**config.mk**
```make
export PLATFORM = ihp-sg13g2
export DESIGN_NAME = hdmi_frame_monitor
export DESIGN_NICKNAME = d
export VERILOG_FILES = /design/src/rtl/video_pkg.sv /design/src/rtl/hdmi_line_counter.sv /design/src/rtl/hdmi_frame_monitor.sv
export SDC_FILE = /design/constraint.sdc
export NUM_CORES = 1
export LEC_CHECK = 0
export BUFFER_PORTS_ARGS = -buffer_cell sg13g2_buf_2
export CELL_PAD_IN_SITES_DETAIL_PLACEMENT = 1
export CELL_PAD_IN_SITES_GLOBAL_PLACEMENT = 1
export CORE_UTILIZATION = 47
export DETAILED_ROUTE_END_ITERATION = 10
export PLACE_DENSITY_LB_ADDON = 0.15
export SETUP_SLACK_MARGIN = 0.5
export SLEW_MARGIN = 20
export SYNTH_ARGS = -nofsm -noshare
export SYNTH_HDL_FRONTEND = slang
export SYNTH_SLANG_ARGS = --single-unit
```
**constraint.sdc**
```tcl
create_clock -name hdmi_clk -period 1.9 [get_ports hdmi_clk]
set_clock_uncertainty 0.05 [all_clocks]
set_input_delay 0.475 -clock hdmi_clk [delete_from_list [all_inputs] [get_ports hdmi_clk]]
set_output_delay 0.475 -clock hdmi_clk [all_outputs]
set_load 0.03 [all_outputs]
```
**src/rtl/video_pkg.sv**
```systemverilog
// video_pkg: shared types, widths and checksum step for the video monitors
package video_pkg;
    typedef enum logic {WAIT_SYNC, IN_FRAME} state_e;
    localparam int CHK_W = 32;
    localparam int FCNT_W = 16;
    function automatic logic [CHK_W-1:0] chk_step(input logic [CHK_W-1:0] s, input logic [CHK_W-1:0] px);
        return {s[CHK_W-2:0], s[CHK_W-1]} ^ px;
    endfunction
endpackage

```
**src/rtl/hdmi_line_counter.sv**
```systemverilog
// hdmi_line_counter: per-frame pixel/line counting, first-line width and line-length error
module hdmi_line_counter #(
    parameter int H_RES = 1280,
    parameter int CNT_W = 12
) (
    input  logic             clk_i,
    input  logic             rst_n_i,
    input  logic             clr_i,
    input  logic             pix_en_i,
    input  logic             close_i,
    output logic [CNT_W-1:0] lines_o,
    output logic [CNT_W-1:0] first_h_o,
    output logic             h_acc_o
);
    logic [CNT_W-1:0] pix_q, pix_d, line_q, line_d, first_q, first_d;
    logic h_acc_q, h_acc_d;
    // Outputs are next-state values so a line closed on the frame-end edge is included
    always_comb begin
        pix_d = close_i ? '0 : pix_q + CNT_W'(pix_en_i & ~&pix_q);
        line_d = line_q + CNT_W'(close_i & ~&line_q);
        first_d = (close_i && line_q == '0) ? pix_q : first_q;
        h_acc_d = h_acc_q | (close_i && pix_q != CNT_W'(H_RES));
    end
    always_ff @(posedge clk_i) begin
        if (!rst_n_i || clr_i) begin
            pix_q <= '0;
            line_q <= '0;
            first_q <= '0;
            h_acc_q <= 1'b0;
        end else begin
            pix_q <= pix_d;
            line_q <= line_d;
            first_q <= first_d;
            h_acc_q <= h_acc_d;
        end
    end
    assign lines_o = line_d;
    assign first_h_o = first_d;
    assign h_acc_o = h_acc_d;
endmodule

```
**src/rtl/hdmi_frame_monitor.sv**
```systemverilog
// hdmi_frame_monitor: measures frame geometry, checks it and folds a per-frame checksum
module hdmi_frame_monitor
    import video_pkg::*;
#(
    parameter int H_RES = 1280,
    parameter int V_RES = 720,
    parameter int DATA_W = 24,
    parameter int VS_ACTIVE_LOW = 1,
    parameter int CNT_W = 12
) (
    input  logic              hdmi_clk,
    input  logic              hdmi_rst_n,
    input  logic              hdmi_vs,
    input  logic              hdmi_de,
    input  logic [DATA_W-1:0] hdmi_data,
    output logic              frame_done,
    output logic              frame_ok,
    output logic              h_err,
    output logic              v_err,
    output logic              de_in_vs_err,
    output logic [CNT_W-1:0]  meas_h,
    output logic [CNT_W-1:0]  meas_v,
    output logic [CHK_W-1:0]  checksum,
    output logic [FCNT_W-1:0] frame_cnt
);
    state_e state_q;
    logic vs_d_q, de_d_q, vs_acc_q;
    logic [CHK_W-1:0] sum_q;
    logic vs_act, vs_rise, de_fall, in_frame, frame_end, pix_en, line_close, lc_clr;
    logic [CNT_W-1:0] lines, first_h;
    logic h_acc;
    always_comb begin
        vs_act = hdmi_vs ^ (VS_ACTIVE_LOW != 0);
        vs_rise = vs_act & ~vs_d_q;
        de_fall = ~hdmi_de & de_d_q;
        in_frame = state_q == IN_FRAME;
        frame_end = in_frame & vs_rise;
        pix_en = in_frame & hdmi_de & ~vs_act;
        line_close = in_frame & (de_fall | (vs_rise & de_d_q));
        lc_clr = ~in_frame | frame_end;
    end
    hdmi_line_counter #(.H_RES(H_RES), .CNT_W(CNT_W)) u_lines (
        .clk_i(hdmi_clk),
        .rst_n_i(hdmi_rst_n),
        .clr_i(lc_clr),
        .pix_en_i(pix_en),
        .close_i(line_close),
        .lines_o(lines),
        .first_h_o(first_h),
        .h_acc_o(h_acc)
    );
    always_ff @(posedge hdmi_clk) begin
        if (!hdmi_rst_n) begin
            state_q <= WAIT_SYNC;
            vs_d_q <= 1'b1;
            de_d_q <= 1'b0;
            vs_acc_q <= 1'b0;
            sum_q <= '0;
            frame_done <= 1'b0;
            frame_ok <= 1'b0;
            h_err <= 1'b0;
            v_err <= 1'b0;
            de_in_vs_err <= 1'b0;
            meas_h <= '0;
            meas_v <= '0;
            checksum <= '0;
            frame_cnt <= '0;
        end else begin
            vs_d_q <= vs_act;
            de_d_q <= hdmi_de;
            frame_done <= frame_end;
            if (vs_rise)
                state_q <= IN_FRAME;
            sum_q <= lc_clr ? '0 : pix_en ? chk_step(sum_q, CHK_W'(hdmi_data)) : sum_q;
            // A pixel on the vs_rise cycle belongs to the new frame's de-in-VS flag
            vs_acc_q <= vs_rise ? hdmi_de : in_frame & (vs_acc_q | (hdmi_de & vs_act));
            if (frame_end) begin
                meas_h <= first_h;
                meas_v <= lines;
                checksum <= sum_q;
                h_err <= h_acc;
                v_err <= lines != CNT_W'(V_RES);
                de_in_vs_err <= vs_acc_q;
                frame_ok <= !(h_acc || lines != CNT_W'(V_RES) || vs_acc_q) && lines != '0;
                frame_cnt <= frame_cnt + 1'b1;
            end
        end
    end
endmodule

```
==> impl_metrics.py, run 1 <==
metrics = {
    "logic_synthesis": {
        "synth_top_area_share_pct": 57.83,
        "avgSynthCellArea_um2": 19.25,
        "synth_area_leaders": "dfrbpq_1 58%, mux2_1 8.3%, and2_1 5.2%",
        "synth_seq_cells": 150,
        "synth-seq-area-share_pct": 57.83,
        "synthTopCellsByCount": "150 x dfrbpq_1, 82 x nor2_1, 73 x and2_1",
        "yosysMostFrequentCell": "dfrbpq_1",
        "syn-cell-area_mm2": 0.01271,
        "synth_warnings": 1,
        "syn_inst": 660,
        "ys.flop_type": "dfrbpq_1",
        "synth_top_area_cell": "dfrbpq_1",
        "yosys.cell_types.count": 32,
    },
    "sta": {
        "rsz0062_at_grt": "true",
        "final.min_clock_period_ns": 1.369,
        "fmax_mhz": 730.5,
        "setup_ws_ns": 0.5310,
        "period_share_pct": 72.05,
        "setup_viol": 0,
        "maxSlewHeadroom_pct": 88.76,
        "tightestPinTransition_ns": 0.2817,
        "hold_viol": 0,
        "slew_viol_final": 0,
        "setup-tns-final_ns": 0,
        "fanout_violations": 1,
    },
    "placement": {
        "hpwl_mm": 18.57,
        "port-buffer-count": 104,
        "placed_cells": 916,
        "dpl-instance-area_mm2": 0.01475,
        "place.gp.congestion": 0.4865,
        "post-place-ws_ns": 0.02576,
    },
    "global_routing": {
        "antenna_found_initial": 0,
        "grt_overflow": 0,
        "grt_usage_pct": 8.539,
        "grt_max_degree": 17,
        "grt_first_pass_wirelength_mm": 39.41,
        "grt_pass1_vias": 5769,
    },
    "outcome": {
        "outcome": "complete, but fails checks",
        "violations": "max-fanout violations",
    },
    "die": {
        "dieArea_mm2": 0.03977,
        "dieHeight_um": 199.4,
        "dieWidth_um": 199.4,
        "start_util_pct": 47.62,
        "rows": 43,
        "ios": 105,
        "tapCellCount": 0,
        "coreArea_mm2": 0.02668,
    },
    "finish": {
        "nets": 1031,
        "layout-drive-gt1-share_pct": 20.38,
        "instances_no_fill": 1011,
        "areaGrowthSynthToFinish_pct": 31.30,
        "antennaDiodeCount": 0,
        "fin_area_mm2": 0.01668,
    },
    "clocking": {
        "cts_tree": "done",
        "clkSlewWorstSetupHoldPaths_ns": 0.02,
        "cts.hold.buffers_added": 0,
        "cts_buffers": 49,
        "clkLatencyLatePin_ns": 0.37,
        "htreeDepth": 5,
        "cts.sink_count": 150,
        "cts_buffer_depth": 3,
        "clockRootBuffer": "buf_8",
    },
    "worst_setup_path": {
        "reg2reg_from": "u_lines.line_q[4]$_SDFF_PP0_",
        "path_class": "reg2reg",
        "crit_arrival_ns": 1.57,
        "startpoint": "u_lines.line_q[4]$_SDFF_PP0_",
        "endpoint_kind": "register",
        "critical_path.max_fanout": 8,
        "start_kind": "register",
        "worstPathRequired_ns": 2.10,
    },
    "routing": {
        "drtPass1Iterations": 4,
        "vias_per_cell": 5.217,
        "vias": 5274,
        "drtIter0Drc": 190,
        "routed_wl_mm": 25.16,
        "drc": 0,
        "ant_nets": 0,
        "wl_per_cell_um": 24.88,
    },
    "power": {
        "irDropWorstVdd_uv": 5068,
        "p_leak_nw": 624.4,
        "powerDensity_mw_per_mm2": 481.7,
    },
    "worst_hold_path": {
        "holdCritPathClass": "in2reg",
        "hold_start": "hdmi_vs",
    },
    "flow_run": {
        "maxCapViolations": 0,
    },
}
-- through the flow --
stage	util (%)	hold WS (ns)	total power, mW
final	62.53	0.2456	8.037
after global routing	62.53	0.2398	8.256
after CTS	61.55	0.2280	8.073
after detailed placement	55.28	0.2573	4.464
after global placement	55.28	0.2438	4.461
after floorplan	-	0.2306	4.420
-- critical path: stages, from the launching register on --
cell and delay, ns:
dfrbpq_2 0.20, nor4_2 0.15, nand4_1 0.16, nor2_2 0.16
buf_8 0.13, mux2_1 0.19, mux2_1 0.13, and2_1 0.08
-- cell type report --
type | count | area, µm²
timing repair buffer | 190 | 1662
clock buffer | 49 | 1504
multi-input combinational | 456 | 4964
tie | 150 | 1089
clock inverter | 10 | 54.43
fill | 1694 | 9999
inverter | 6 | 32.66
sequential | 150 | 7377
-- per-layer routing --
metal	part of all wire, %	global-route usage, %	wire (µm)	vias to the layer above
Metal1	-	-	-	2845
Metal2	58	22.41	14490	2381
Metal3	41	12.74	10360	48
Metal4	1.2	0.01113	309	0
Metal5	0	0	0	-
-- power by group --
group	internal, mW	total [mW]	switching (mW)
sequential	4.29	4.29	0.00387
combinational	0.0489	0.151	0.102
clock	2.51	3.59	1.08
-- cell usage in the layout (no fill, tap or decap), drive strengths merged --
cell type and n:
or4 1, inv 16, dfrbpq 150, a21o 1, or2 2, nor3 30, xnor2 19, a22oi 1
a21oi 19, mux2 58, and3 6, and4 4, nand3 10, buf 239, nor2 86, nor4 6
and2 73, nand4 14, nor2b 14, tiehi 150, o21ai 20, or3 1, xor2 41, nand2b 6
nand2 44
-- path summary, 6_finish.rpt --
check / slack (ns) / end / cells after the start
min: 0.25 / vs_d_q$_SDFF_PN1_ / 2
max reg2reg: 0.53 / meas_h[4]$_SDFFE_PN0P_ / 7
max: 0.53 / meas_h[4]$_SDFFE_PN0P_ / 7
min reg2reg: 0.26 / sum_q[27]$_SDFFE_PP0P_ / 2
-- logic make-up (layout without fill, tap and decap cells) --
logic type      Yosys count  count (layout)  synth area share [%]
compound gates           41              41                 3.013
xor+xnor                 60              60                 6.854
buf+inv                  53             255                 3.556
flops                   150             150                 57.83
mux                      58              58                 8.282
other cells               1             150               0.05712
simple gates            297             297                 20.41
-- flip-flops by register name (all words and copies together), names as in the netlist, 12 cells and up --
name and cells:
u_lines.line_q 12, u_lines.first_q 12, sum_q 32, meas_h 12, checksum 32, frame_cnt 16, u_lines.pix_q 12, meas_v 12
-- what timing repair did --
| action | 4_1_cts | 5_1_grt |
|---|---|---|
| pin swaps | 5 | 10 |
| hold endpoints to repair | 0 | 0 |
| setup endpoints to repair | 30 | 61 |
| gates resized for setup | 11 | 17 |
| setup buffers | 7 | 29 |
Note: power is estimated with default switching activity, not from simulation.
==> run 2, diff against run 1 <==
Clock period 1.9 ns to 1.4 ns, I/O delays scaled along.
==> impl_metrics.py, run 2 <==
metrics = {
    "outcome": {
        "outcome": "stopped before the end",
        "lastStage": "5_1_grt",
        "firstError": "[ERROR DPL-0033] detailed placement checks failed during check placement.",
    },
    "die": {
        "start_util_pct": 47.62,
        "rows": 43,
        "dieWidth_um": 199.4,
        "dieHeight_um": 199.4,
        "ios": 105,
    },
    "logic_synthesis": {
        "synth_top_area_share_pct": 57.83,
        "synthTopCellsByCount": "150 x dfrbpq_1, 82 x nor2_1, 73 x and2_1",
        "yosysMostFrequentCell": "dfrbpq_1",
        "syn_inst": 660,
        "syn-cell-area_mm2": 0.01271,
        "synth_compound_area_share_pct": 3.013,
        "synth_mux_area_share_pct": 8.282,
        "synth_top_area_cell": "dfrbpq_1",
        "synth_warnings": 1,
        "yosys.area_share.simple_pct": 20.41,
        "yosys.cell_types.count": 32,
        "synth_seq_cells": 150,
        "avgSynthCellArea_um2": 19.25,
        "synth_xor_area_share_pct": 6.854,
        "synth_area_leaders": "dfrbpq_1 58%, mux2_1 8.3%, and2_1 5.2%",
        "ys.flop_type": "dfrbpq_1",
        "synth_comb_area_leader": "simple AND/OR/NAND/NOR gates",
        "synth-seq-area-share_pct": 57.83,
    },
    "clocking": {
        "htreeDepth": 5,
        "clockRootBuffer": "buf_8",
        "cts_buffers": 49,
        "cts_buffer_depth": 3,
        "cts.sink_count": 150,
    },
    "placement": {
        "dpl-instance-area_mm2": 0.01568,
        "place.gp.congestion": 0.4811,
        "hpwl_mm": 19.91,
        "port-buffer-count": 104,
    },
    "sta": {
        "endpoint_type": "register input",
        "grt-worst-endpoint": "meas_v[4]$_SDFFE_PN0P_/D",
    },
    "global_routing": {
        "antenna_found_initial": 0,
        "grt_max_degree": 17,
    },
}
## run 2: cell counts after synthesis
No cell type changed its count.
## run 2: repair_timing
| item | 4_1_cts |
|---|---|
| hold buffers | 0 |
| endpoints found under the setup margin | 223 |
| pin swaps | 49 |
| gates resized for setup | 366 |
| setup buffers | 102 |
| endpoints found under the hold margin | 0 |
## run 2: cells by family after synthesis
family / after synthesis
and+or+nand+nor: 297
other: 1
muxes: 58
DFF: 150
buffers and inverters: 53
xor gates and xnor gates: 60
AOI/OAI and AO/OA: 41
## run 2: metrics by stage
stage	setup WS, ns	std cells	util (%)
floorplan	-0.02706	809	-
global placement	-0.1498	980	58.77
detailed placement	-0.1999	980	58.77
CTS	0.01042	1141	76.14
==> run 3, diff against run 2 <==
Settings changed: CELL_PAD_IN_SITES_DETAIL_PLACEMENT 1 to unset, CELL_PAD_IN_SITES_GLOBAL_PLACEMENT 1 to unset, CORE_UTILIZATION 47 to 40, SETUP_SLACK_MARGIN 0.5 to unset.
==> impl_metrics.py, run 3 (synthesis results as in run 1) <==
metrics = {
    "outcome": {
        "outcome": "complete, but fails checks",
        "violations": "max-fanout violations",
    },
    "sta": {
        "period_share_pct": 99.76,
        "setup_ws_ns": 0.003307,
        "rsz0062_at_grt": "true",
        "setup_viol": 0,
        "maxSlewHeadroom_pct": 90.32,
        "hold_slack_ns": 0.1575,
        "tightestPinTransition_ns": 0.2426,
        "fmax_mhz": 716.0,
        "fanout_violations": 1,
        "hold_viol": 0,
        "final.min_clock_period_ns": 1.397,
        "slew_viol_final": 0,
    },
    "worst_setup_path": {
        "worst-path-buf-inv": 2,
        "cp_slowest_stage_delay_ns": 0.19,
        "path_class": "reg2reg",
        "critPathSlowestCell": "dfrbpq_1",
        "path_depth": 8,
        "reg2reg_from": "u_lines.line_q[1]$_SDFF_PP0_",
        "crit_path_cell_trace": "buf_2 > and3_1 > nand4_1 > buf_2 > nor2_2 > xnor2_1 > nand2b_1 > o21ai_1",
        "critical_path.max_fanout": 5,
        "crit_family": "simple AND/OR/NAND/NOR gates",
        "critPathMostFrequentCell": "buf_2",
        "worstPathRequired_ns": 1.58,
        "startpoint": "u_lines.line_q[1]$_SDFF_PP0_",
        "endpoint_kind": "register",
        "r2r_cells": 8,
        "start_kind": "register",
        "crit_arrival_ns": 1.58,
    },
    "global_routing": {
        "grt_pass1_vias": 5553,
        "grt_usage_pct": 7.071,
        "grt_overflow": 0,
        "grt_max_degree": 17,
        "grt_first_pass_wirelength_mm": 36.97,
        "antenna_found_initial": 0,
    },
    "power": {
        "p_leak_nw": 968.1,
        "power.switching_mw": 1.629,
        "p_int_mw": 9.304,
        "powerDensity_mw_per_mm2": 640.7,
        "p_comb_share_pct": 2.0,
        "power_frac_seq_pct": 53.2,
        "clkPwrFrac_pct": 44.8,
        "irDropWorstVdd_uv": 5492,
        "swShare_pct": 14.90,
    },
    "finish": {
        "reg.largest.list": "checksum: 32 flops, sum_q: 32 flops, frame_cnt: 16 flops",
        "antennaDiodeCount": 0,
        "final-seq-area_mm2": 0.007352,
        "fillers": 1677,
        "areaGrowthSynthToFinish_pct": 34.31,
        "layout-drive-gt1-share_pct": 20.65,
        "mostFrequentLayoutCells": "150 x tiehi, 148 x dfrbpq_1, 123 x buf_2",
        "nets": 1061,
        "multi_input_area_mm2": 0.004955,
        "final_common_cell": "tiehi",
    },
    "routing": {
        "wl_per_cell_um": 22.90,
        "drc": 0,
        "routed_wl_mm": 23.84,
        "drtPass1Iterations": 4,
        "vias_per_cell": 5.019,
        "drtIter0Drc": 219,
        "ant_nets": 0,
        "vias": 5225,
    },
    "clocking": {
        "clkSlewWorstSetupHoldPaths_ns": 0.03,
        "cts.sink_count": 150,
        "clkLatencyLatePin_ns": 0.38,
        "cts_buffers": 49,
        "cts.hold.buffers_added": 0,
        "clockRootBuffer": "buf_8",
        "htreeDepth": 5,
        "cts_tree": "done",
        "cts_buffer_depth": 3,
    },
    "worst_hold_path": {
        "hold_depth": 4,
        "hold_start": "hdmi_data[21]",
        "holdCritPathClass": "in2reg",
    },
    "die": {
        "coreArea_mm2": 0.03088,
        "ios": 105,
        "dieWidth_um": 213.2,
        "tapCellCount": 0,
        "start_util_pct": 41.15,
        "rows": 46,
        "dieHeight_um": 213.2,
        "dieArea_mm2": 0.04547,
    },
    "placement": {
        "post-place-ws_ns": -0.1314,
        "port-buffer-count": 104,
        "hpwl_mm": 18.24,
        "place.gp.congestion": 0.4875,
    },
    "flow_run": {
        "maxCapViolations": 0,
    },
}
[run 3: per-layer routing]
layer   global-route usage (%)  vias to the layer above  wire length, µm
Metal1                       -                     2910                -
Metal2                   17.74                     2257            13250
Metal3                   11.19                       58            10240
Metal4                 0.01943                        0              353
Metal5                       0                        -                0
[run 3: through the flow]
step	std cells	total power, mW	utilization [%]	cell area, µm²	setup TNS (ns)
6_report	1041	10.93	55.26	17070	0
4_1_cts	1029	10.99	54.81	16930	0
3_3_place_gp	970	6.077	49.71	15350	-4.980
5_1_grt	1041	11.24	55.26	17070	-0.6224
2_1_floorplan	809	5.997	-	13800	-0.3405
3_5_place_dp	970	6.079	49.71	15350	-6.276
[run 3: final cells by class]
cell class	count	area share, %
tie cells	150	6.379
clock inverters	10	0.3189
clock buffers	49	8.814
flip-flops and latches	150	43.08
repair buffers	220	12.18
inverters	6	0.1914
multi-input cells	456	29.03
[run 3: path summary, 6_finish.rpt]
path                            slack [ns]                endpoint
worst min register to register        0.26  sum_q[26]$_SDFFE_PP0P_
worst max register to register       0.003   frame_ok$_SDFFE_PN0P_
worst min-delay path                  0.16  sum_q[21]$_SDFFE_PP0P_
worst max-delay path                 0.003   frame_ok$_SDFFE_PN0P_
[run 3: worst min-delay path, delay by kind of cell]
kind	cells	cell delay [ns]
XOR/XNOR	1	0.05
AND/OR/NAND/NOR	2	0.10
buffers and inverters	1	0.06
[run 3: timing repair]
action	4_1_cts	5_1_grt
pin swaps	2	12
gates resized for setup	2	14
setup buffers	0	12
setup endpoints to repair	10	30
[run 3: power by group through the flow]
stage,registers [mW],logic (mW),clock network [mW]
3_5_place_dp,5.87,0.210,0
3_3_place_gp,5.87,0.209,0
2_1_floorplan,5.87,0.127,0
5_1_grt,5.82,0.245,5.17
6_report,5.82,0.218,4.89
4_1_cts,5.82,0.212,4.96
==> run 4, diff against run 3 <==
Settings changed: SYNTH_HIERARCHICAL set to 1.
==> impl_metrics.py, run 4 <==
metrics = {
    "logic_synthesis": {
        "synth_mux_area_share_pct": 2.499,
        "syn-cell-area_mm2": 0.01307,
        "synth_xor_area_share_pct": 3.887,
        "synth-seq-area-share_pct": 56.23,
        "synth_area_leaders": "dfrbpq_1 56%, nand2_1 8.8%, a21oi_1 5.8%",
        "synth_top_area_share_pct": 56.23,
        "avgSynthCellArea_um2": 16.99,
        "yosys.area_share.simple_pct": 25.17,
        "yosys.cell_types.count": 36,
        "yosysMostFrequentCell": "nand2_1",
        "synth_comb_area_leader": "simple AND/OR/NAND/NOR gates",
        "ys.flop_type": "dfrbpq_1",
        "synth_warnings": 4,
        "synth_top_area_cell": "dfrbpq_1",
        "syn_inst": 769,
        "synth_compound_area_share_pct": 8.024,
        "synth_seq_cells": 150,
        "synthTopCellsByCount": "158 x nand2_1, 150 x dfrbpq_1, 84 x a21oi_1",
    },
    "finish": {
        "reg.largest.list": "checksum: 32 flops, sum_q: 32 flops, frame_cnt: 16 flops",
        "antennaDiodeCount": 0,
        "mostFrequentLayoutCells": "156 x nand2_1, 150 x tiehi, 146 x dfrbpq_1",
        "nets": 1236,
        "areaGrowthSynthToFinish_pct": 37.90,
        "final_common_cell": "nand2_1",
        "fillers": 1815,
        "layout-drive-gt1-share_pct": 20.07,
        "fin_area_mm2": 0.01802,
    },
    "global_routing": {
        "grt_max_degree": 17,
        "grt_overflow": 0,
        "grt_first_pass_wirelength_mm": 41.87,
        "grt_usage_pct": 7.671,
        "antenna_found_initial": 0,
        "grt_pass1_vias": 6703,
    },
    "clocking": {
        "clkSlewWorstSetupHoldPaths_ns": 0.03,
        "htreeDepth": 5,
        "cts_buffer_depth": 3,
        "cts_tree": "done",
        "cts.hold.buffers_added": 0,
        "cts.sink_count": 150,
        "clkLatencyLatePin_ns": 0.37,
        "cts_buffers": 49,
        "clockRootBuffer": "buf_8",
    },
    "die": {
        "ios": 105,
        "dieArea_mm2": 0.04655,
        "tapCellCount": 0,
        "rows": 47,
        "dieWidth_um": 215.8,
        "coreArea_mm2": 0.03206,
        "start_util_pct": 40.76,
        "dieHeight_um": 215.8,
    },
    "sta": {
        "setup-tns-final_ns": -1.383,
        "hold_viol": 0,
        "rsz0062_at_grt": "true",
        "fanout_violations": 1,
        "setup_viol": 27,
        "final.min_clock_period_ns": 1.537,
        "slew_viol_final": 0,
        "tightestPinTransition_ns": 0.2688,
        "setup_ws_ns": -0.1373,
        "maxSlewHeadroom_pct": 89.28,
        "period_share_pct": 109.8,
        "fmax_mhz": 650.5,
    },
    "worst_setup_path": {
        "endpoint_kind": "register",
        "critical_path.max_fanout": 4,
        "crit_arrival_ns": 1.73,
        "path_class": "reg2reg",
        "worstPathRequired_ns": 1.59,
        "start_kind": "register",
        "startpoint": "u_lines/line_q[0]$_SDFF_PP0_",
        "reg2reg_from": "u_lines/line_q[0]$_SDFF_PP0_",
    },
    "routing": {
        "vias": 6280,
        "wl_per_cell_um": 21.58,
        "routed_wl_mm": 26.25,
        "vias_per_cell": 5.164,
        "drc": 0,
        "drtIter0Drc": 306,
        "drtPass1Iterations": 5,
        "ant_nets": 0,
    },
    "flow_run": {
        "maxCapViolations": 0,
    },
    "outcome": {
        "violations": "max-fanout violations, negative setup slack",
        "outcome": "complete, but fails checks",
    },
    "placement": {
        "port-buffer-count": 104,
        "dpl-instance-area_mm2": 0.01613,
        "place.gp.congestion": 0.4752,
        "hpwl_mm": 20.09,
    },
    "power": {
        "power.switching_mw": 1.629,
        "p_leak_nw": 973.6,
        "power_mw": 10.93,
        "clkPwrFrac_pct": 44.8,
        "power_frac_seq_pct": 53.2,
        "powerDensity_mw_per_mm2": 606.3,
        "p_int_mw": 9.297,
        "p_comb_share_pct": 2.0,
        "irDropWorstVdd_uv": 15760,
        "swShare_pct": 14.91,
    },
    "worst_hold_path": {
        "hold_start": "hdmi_rst_n",
        "holdCritPathClass": "in2reg",
    },
}
-- run 4: worst paths after layout --
path,end,slack (ns),depth (start not counted)
worst max-delay path,frame_ok$_SDFFE_PN0P_,-0.14,9
worst min-delay path,vs_d_q$_SDFF_PN1_,0.12,2
worst max register to register,frame_ok$_SDFFE_PN0P_,-0.14,9
worst min register to register,checksum[23]$_SDFFE_PN0P_,0.24,2
-- run 4: layout make-up --
| type | count | area, µm² | area share, % |
|---|---|---|---|
| sequential | 150 | 7356 | 40.81 |
| multi-input combinational | 553 | 5264 | 29.21 |
| timing repair buffer | 290 | 2673 | 14.83 |
| clock buffer | 49 | 1504 | 8.346 |
| tie | 150 | 1089 | 6.040 |
| inverter | 14 | 83.46 | 0.4631 |
| clock inverter | 10 | 54.43 | 0.3020 |
-- run 4: cells by family (layout without fill, tap and decap cells) --
logic type / Yosys count / count (layout)
and+or+nand+nor: 387 / 387
DFF: 150 / 150
AOI/OAI and AO/OA: 113 / 113
buffers and inverters: 64 / 363
xor gates and xnor gates: 35 / 35
muxes: 18 / 18
other: 2 / 150
-- run 4: through the flow --
step	hold slack, ns	util (%)	cells	worst slack [ns]
after floorplan	0.2219	-	917	-0.3248
after global placement	0.2338	50.32	1134	-0.3597
after detailed placement	0.2388	50.32	1134	-0.3975
after CTS	0.09715	55.59	1208	-0.1292
after global routing	0.1078	56.21	1216	-0.2468
final	0.1222	56.21	1216	-0.1373
-- run 4: worst max-delay path: stages (launching register included) --
cell      delay, ns
dfrbpq_2       0.19
nand4_1        0.14
buf_4          0.12
buf_4          0.08
buf_2          0.10
nor4_2         0.21
xor2_1         0.18
and4_1         0.17
nand4_1        0.09
a21oi_1        0.08
-- run 4: power groups by stage --
stage / combinational, mW / sequential, mW / clock, mW
floorplan: 0.124 / 5.86 / 0
global placement: 0.210 / 5.86 / 0
CTS: 0.212 / 5.81 / 4.97
global route: 0.248 / 5.81 / 5.18
finish: 0.219 / 5.82 / 4.89
detailed placement: 0.211 / 5.86 / 0
-- run 4: what timing repair did --
action,4_1_cts,5_1_grt
setup buffers,15,10
pin swaps,8,14
resized for setup,6,37
endpoints found under the setup margin,31,75
-- run 4: layer usage --
metal   vias to the layer above  GRT usage (%)  routed length [µm]
Metal5                        -              0                   0
Metal4                        0         0.1424                 616
Metal3                       84          12.80               11480
Metal2                     2741          18.27               14150
Metal1                     3455              -                   -
